`src/rtl/clkdiv_sched.sv`:
```
// Round-robin owner of the shared PWM clock divider: arbitrates divisor requests
// and applies the granted divisor only at a period wrap, so clk_out never produces a runt period.
module clkdiv_sched #(
  parameter int NREQ        = 4,
  parameter int WIDTH       = 16,
  parameter int DEFAULT_DIV = 10
) (
  input  logic                     clk,
  input  logic                     rst,
  input  logic [NREQ-1:0]          req,
  input  logic [NREQ*WIDTH-1:0]    div_in,
  output logic [NREQ-1:0]          ack,
  output logic                     busy,
  output logic [$clog2(NREQ)-1:0]  owner,
  output logic [WIDTH-1:0]         cur_div,
  output logic                     clk_out,
  output logic                     tick
);

  localparam int IDW = $clog2(NREQ);

  typedef enum logic {IDLE, PEND} state_t;

  state_t           state, state_nxt;
  logic [WIDTH-1:0] counter;
  logic [IDW-1:0]   ptr;
  logic [WIDTH-1:0] pend_div;
  logic [IDW-1:0]   pend_id;
  logic [NREQ-1:0]  req_eff;
  logic [WIDTH-1:0] div_arr [NREQ];
  logic             gnt_vld;
  logic [IDW-1:0]   gnt_id;
  logic [IDW-1:0]   idx;
  logic             wrap;
  logic             grant;
  logic             apply;

  function automatic logic [WIDTH-1:0] clamp_div(input logic [WIDTH-1:0] d);
    return (d < WIDTH'(2)) ? WIDTH'(2) : d;
  endfunction

  assign wrap    = (counter == cur_div - WIDTH'(1));
  // A requester's own req is ignored during its ack cycle, since it may still be high.
  assign req_eff = req & ~ack;

  always_comb begin
    for (int i = 0; i < NREQ; i++) begin
      div_arr[i] = div_in[i*WIDTH +: WIDTH];
    end
  end

  // Walk from the lowest priority back to the pointer so the last hit wins.
  always_comb begin
    gnt_vld = 1'b0;
    gnt_id  = '0;
    idx     = '0;
    for (int k = NREQ-1; k >= 0; k--) begin
      idx = IDW'((int'(ptr) + k) % NREQ);
      if (req_eff[idx]) begin
        gnt_vld = 1'b1;
        gnt_id  = idx;
      end
    end
  end

  always_ff @(posedge clk or posedge rst) begin
    if (rst) state <= IDLE;
    else     state <= state_nxt;
  end

  always_comb begin
    state_nxt = state;
    case (state)
      IDLE:    if (gnt_vld) state_nxt = PEND;
      PEND:    if (wrap)    state_nxt = IDLE;
      default: state_nxt = IDLE;
    endcase
  end

  always_comb begin
    busy  = (state == PEND);
    grant = (state == IDLE) && gnt_vld;
    apply = (state == PEND) && wrap;
  end

  always_ff @(posedge clk) begin
    if (grant) begin
      pend_div <= clamp_div(div_arr[gnt_id]);
      pend_id  <= gnt_id;
    end
  end

  always_ff @(posedge clk or posedge rst) begin
    if (rst) begin
      ptr <= '0;
    end else if (grant) begin
      ptr <= (gnt_id == IDW'(NREQ-1)) ? '0 : gnt_id + IDW'(1);
    end
  end

  // clk_out and tick are registered from the old cur_div on the apply edge.
  always_ff @(posedge clk or posedge rst) begin
    if (rst) begin
      counter <= '0;
      cur_div <= WIDTH'(DEFAULT_DIV);
      owner   <= '0;
      ack     <= '0;
      clk_out <= 1'b0;
      tick    <= 1'b0;
    end else begin
      counter <= wrap ? '0 : counter + WIDTH'(1);
      clk_out <= (counter < (cur_div >> 1));
      tick    <= wrap;
      ack     <= apply ? (NREQ'(1) << pend_id) : '0;
      if (apply) begin
        cur_div <= pend_div;
        owner   <= pend_id;
      end
    end
  end

endmodule

```
`config.mk`:
```
export PLATFORM = ihp-sg13g2
export DESIGN_NAME = clkdiv_sched
export DESIGN_NICKNAME = d
export VERILOG_FILES = /design/src/rtl/clkdiv_sched.sv
export SDC_FILE = /design/constraint.sdc
export NUM_CORES = 1
export LEC_CHECK = 0
export BUFFER_PORTS_ARGS = -buffer_cell sg13g2_buf_2
export CORE_UTILIZATION = 35
export DETAILED_ROUTE_END_ITERATION = 6
export PLACE_DENSITY_LB_ADDON = 0.05
export SLEW_MARGIN = 5
export SYNTH_ARGS = -nofsm -noshare
export SYNTH_HDL_FRONTEND = slang
export SYNTH_SLANG_ARGS = --single-unit
```
`constraint.sdc`:
```
create_clock -name clk -period 5.7 [get_ports clk]
set_clock_uncertainty 0.05 [all_clocks]
set_input_delay 1.14 -clock clk [delete_from_list [all_inputs] [get_ports clk]]
set_output_delay 1.14 -clock clk [all_outputs]
set_load 0.1 [all_outputs]
```
* Word-level counts from Yosys, hierarchy flattened *
Cells that the tools add are included.

cells by class
  multiplexer cells = 25
  reductions and logical operators = 2
  shifts and indexed selects = 1
  order comparisons = 7
  add/subtract/negate cells = 6
  eq/ne operators = 2
  bitwise logic cells = 4

operators with widths
  kind                                                                   count
  16-bit two-way mux                                                     3
  16-bit binary-select mux with 2-bit select                             1
  16-bit by 1-bit adder with 16-bit output, second input constant        1
  16-bit == test                                                         1
  16-bit by 15-bit < comparator with 1-bit output                        1
  16-bit by 2-bit < comparator with 1-bit output, second input constant  1
  16-bit by 1-bit subtractor with 16-bit output, second input constant   1
  2-bit by 3-bit < comparator with 1-bit output, second input constant   4
  1-bit two-way mux                                                      10
  2-bit two-way mux                                                      5
  1-bit binary-select mux with 2-bit select                              4
  2-bit by 1-bit adder with 2-bit output, second input constant          2
  2-bit adder, second input constant                                     2
  4-bit bitwise AND                                                      1
  4-bit two-way mux                                                      1
  4-bit inverter                                                         1
  1-bit by 2-bit << shifter with 4-bit output, first input constant      1
  3-bit >= comparator, second input constant                             1
  2-bit inverter with 3-bit output                                       1
  2-bit == test, second input constant                                   1
  1-bit logical AND                                                      2
  1-bit one-hot mux with 2 select lines                                  1
  1-bit inverter                                                         1

word-level totals
  word-level logic and storage cells = 57
  input port bits = 70
  flip-flop bits (word level) = 61
  output and inout bits = 25

* Logic depth before layout (Yosys ltp) *
  depth after elaboration = 13
  gate-level depth with buffers = 11
  mapped depth without buffers = 8

* Least setup slack after synthesis *
OpenSTA, ideal clock, no wires.

  path type = input -> register
  start point = input req[0]
  end point = register pend_div[0]
  required time = 5.533 ns
  buffers on the path = 2
  path slack = 3.038 ns
  library setup time = 0.117 ns
  arrival = 2.495 ns
  stages = 10
  cells stage by stage = nand3b_1 -> a21oi_1 -> o21ai_1 -> o21ai_1 -> buf_2 -> buf_2 -> mux4_1 -> nor4_1 -> nand4_1 -> and2_1

between the ends
  longest elaborated chain between the ends = 12
  elaborated cells on any way between the ends = 23
  classes of those cells = 1 x order compare; 19 x mux; 2 x bitwise; 1 x reduce/logical

RTL lines
  what                                                    line  text
  from (decl)                                             10    input logic [NREQ-1:0] req,
  4-bit bitwise AND (*)                                   44    assign req_eff = req & ~ack;
  1-bit binary-select mux with 2-bit select               59    if (req_eff[idx]) begin
  1-bit two-way mux (implied by the code)                 59
  2-bit two-way mux (4 in a row)                          59
  2-bit inverter with 3-bit output (implied by the code)  88    pend_div <= clamp_div(div_arr[gnt_id]);
  16-bit binary-select mux with 2-bit select              88
  16-bit two-way mux (implied by the code) (2 in a row)   88
  16-bit by 2-bit < comparator with 1-bit output          39    return (d < WIDTH'(2)) ? WIDTH'(2) : d;
  to (signal assigned)                                    88
  to (decl)                                               27    logic [WIDTH-1:0] pend_div;

Every way passes the cells marked *; elsewhere a longest branch is shown, timed or not. The select of a mux whose other input is x is not followed.
A chain may end at the register's enable or synchronous reset.

* Worst setup path after layout *
  start point = input req[1]
  end point = register pend_div[0]

Same word-level chain as after synthesis.

==> impl_summary.md <==
Die
After floorplanning, the core was divided into 36 placement rows. The floorplan step defined a die boundary enclosing 0.0311 sq mm. The horizontal extent of the die is 176 um.

95 I/O pins were placed. The starting utilization of the core area is 36.5%. The well-tap cell count is 0.

The floorplan step set the die height to 176 um. The area inside the core boundary is 0.0191 sq mm.

Clock network
Counting every sink on the clock net gives 61. The TritonCTS buffer count is 17. Buffers inserted to repair hold after CTS numbered 0. CTS placed an instance of sg13g2_buf_8 at the clock tree root. Clock latency on the worst-skew pair, taken at its later pin, is 0.29 ns. The clock tree synthesis step divided the H-tree into 4 levels.

Post-CTS timing repair inserted 0 buffers for setup. Once the clock tree was built, the resizer swapped 0 gates to a different size. The clock-pin slew of the registers on the worst-case setup and hold paths is 0.03 ns. The maximum buffer depth of the clock tree is 2. The CTS tree is done.

GRT
The maximum number of pins on one net before global-route repair is 17. The final global-route overflow total is 0. The number of antenna violations at the first check in global routing came to 0. The number of global-route vias before repair came to 3,369. Global routing consumed, over all layers together, 6.47% of the routing resources. The first-pass GRT wire length is 22.5 mm.

Setup path
The largest incremental delay on the critical path is 0.38 ns. The critical path in this run is classified as primary input to register. The critical path goes through buf_2 -> nor2b_1 -> nor2_1 -> o21ai_1 -> buf_1 -> mux4_1 -> nor4_1 -> nand4_1 -> and2_1. The master of the slowest instance on the critical path is sg13g2_buf_1. The top fanout value on the critical path is 8. The worst path arrival time is 2.97 ns.

The setup slack on the worst flop-to-flop path is 3.44 ns. The instance count on the critical path is 9. The required time of the critical path is 5.82 ns. The worst setup path is launched from a primary input. The reg-to-reg critical path endpoint is cur_div[2].

The number of cells traversed by the worst register-to-register path is 9. The type of destination of the critical path is a register. Together, buffers and inverters on the worst path number 2.

The family of cells with the greatest summed delay on the critical path is simple AND/OR/NAND/NOR gates. The startpoint of the worst-slack reg-to-reg timing path is cur_div[1].

Logic synthesis
After synthesis, the most frequently instantiated cells are 61 x sg13g2_dfrbpq_1, 39 x sg13g2_nor2_1, 36 x sg13g2_mux2_1, 21 x sg13g2_nand2b_1, 19 x sg13g2_o21ai_1. The share of synthesized area in the top cell type comes to 42.8%. The post-synthesis cell type count is 33.

Sequential elements use 42.8% of the synthesized area. After synthesis, the mean cell area works out to 18.1 sq um. The number of storage elements in the synthesis netlist is 61. By area the synthesized netlist is led by sg13g2_dfrbpq_1 43%, sg13g2_mux2_1 9.4%, sg13g2_mux4_1 9.3%. The total number of yosys warnings is 1. Counting every instance in the synthesized netlist gives 385.

The most used flip-flop cell after synthesis is sg13g2_dfrbpq_1. The mapped cell area is 0.00698 sq mm. Among all cell types in the netlist, the one instantiated most often is sg13g2_dfrbpq_1. The synthesized design spends more area on one cell type than any other, namely sg13g2_dfrbpq_1.

Min path
The end point of the worst hold path is cur_div[1]. The path type of the worst min-delay path is register to register. The startpoint of the worst hold path is pend_div[1]. The number of cells on the worst hold path is 1.

Placed design
In this run the tool buffered the top-level ports with 94 buffer cells. The estimated wirelength of the detail-placed design is 11.6 mm. In this run the cell area measured after placement is 0.00773 sq mm. Timing analysis after detailed placement gives a worst setup slack of 2.54 ns. The placer's final routability congestion estimate is 0.571.

STA
Measured against its own limit, the worst slew margin works out to 83.0%. Setup slack on the critical path of the routed design comes to 2.86 ns. The final cycle utilization of the critical path is 49.8%. The total count of hold-check failures in the final report came to 0.

The max-slew violation count was 0. For the final routed database, the setup TNS stands at 0 ns. The pin slew with the least headroom to its limit is 0.427 ns.

The max-fanout violation count is 1. The tightest hold margin is 0.239 ns. Setup repair after global routing left no endpoint under its margin. Subtracting the final worst setup slack from the clock period gives 2.84 ns. Derived from the worst setup path, the maximum achievable clock frequency is 352 MHz. Setup violations remaining at the end of the flow were counted as 0.

Final layout
The final core area utilization is 44.4%. Relative to the synthesized area, the layout overhead comes to 21.8%. The ratio of cells with drive above 1 in the final layout is 23.4%.

The number of antenna diodes in the final layout is 0. The layout has 1,153 filler cells. The cell area after layout is 0.00850 sq mm. In the final layout, the multi-input gates occupy 0.00352 sq mm. In the final design database the tool counted 574 nets.

The sequential cell area is 0.00299 sq mm.

Power and ir drop
For this design the ratio of total power to cell area is 186 mW/mm^2. The worst-case IR drop observed on VDD is 2860 uV. The static power due to leakage is 719 nW.

Drt
The number of search-and-repair iterations in the first detailed-routing pass is 4. The DRC marker count from the first detailed-route iteration is 77. Summed over all layers, the routed wires come to 14.3 mm. The detailed-route wire length per cell is 28.3 um. In the routed design, unresolved DRC markers number 0.

The post-detailed-route via-to-cell ratio is 5.97. Detailed routing inserted a total of 3,016 vias. In this run the remaining antenna-violating nets after routing total 0.

Run status
The final reports fail on max-fanout violations. The run finished, with violations left.

Flow run
The max-cap violation count is 0.
layout make-up:
type | count | area share, %
multi-input combinational | 274 | 41.4
sequential | 61 | 35.2
timing repair buffer | 115 | 11.8
clock buffer | 17 | 8.82
tie | 18 | 1.54
inverter | 17 | 1.09
clock inverter | 3 | 0.192
state kept, by name, indices dropped and copies added, names as in the netlist:
name	cells
tick	1
cur_div	16
pend_id	2
pend_div	16
clk_out	1
owner	2
counter	16
ack	4
ptr	2
busy	1
logic make-up (layout without fill, tap and decap cells):
logic type | Yosys count | in the layout | synth area share (%)
AO/OA/AOI/OAI | 44 | 44 | 6.18
XOR/XNOR | 29 | 29 | 6.03
buffers and inverters | 49 | 152 | 6.70
flip-flops | 61 | 61 | 42.8
multiplexers | 53 | 53 | 18.6
other | 1 | 18 | 0.104
AND/OR/NAND/NOR | 148 | 148 | 19.5
worst max-delay path by stage:
stage            from           to
6_report       req[1]  pend_div[0]
4_1_cts        req[1]  pend_div[0]
3_5_place_dp   req[1]  pend_div[0]
3_3_place_gp   req[0]  pend_div[0]
2_1_floorplan  req[0]  pend_div[0]
5_1_grt        req[0]  pend_div[0]
per-layer routing:
metal   wire (um)  vias to the layer above  part of all wire [%]  track usage [%]
Metal4        131                        0                  0.92                0
Metal2       7300                     1355                    51             15.1
Metal3       6840                       40                    48             11.2
Metal5          0                        -                     0                0
Metal1          -                     1621                     -                -
worst register-to-register path, stage by stage, from the launching register on:
cell and delay [ns]:
sg13g2_dfrbpq_1 0.25, sg13g2_nor2b_2 0.22, sg13g2_nand4_1 0.21, sg13g2_or4_1 0.22, sg13g2_xnor2_1 0.10, sg13g2_nand3b_1 0.12
sg13g2_nor4_2 0.35, sg13g2_nand2_2 0.22, sg13g2_buf_1 0.23, sg13g2_mux2_1 0.18
metrics by stage:
stage | power [mW] | std cells
3_5_place_dp | 1.01 | 485
6_report | 1.58 | 505
4_1_cts | 1.59 | 505
5_1_grt | 1.64 | 505
3_3_place_gp | 1.01 | 485
2_1_floorplan | 0.943 | 402
power by group:
group | internal, mW | switching, mW | total [mW]
combinational | 0.148 | 0.159 | 0.308
sequential | 0.653 | 0.0403 | 0.693
clock | 0.420 | 0.157 | 0.578
cell usage in the layout, fill, tap and decap left out, drive strengths merged, types with 8 or more instances in the layout:
master  instances
a21oi          16
buf           132
dfrbpq         61
inv            20
mux2           36
mux4           17
nand2          14
nand2b         23
nand4           8
nor2           39
nor2b          16
nor3           10
nor4           11
o21ai          19
or2            11
tiehi          18
xnor2          14
xor2           15
(Power assumes the default switching activity.)
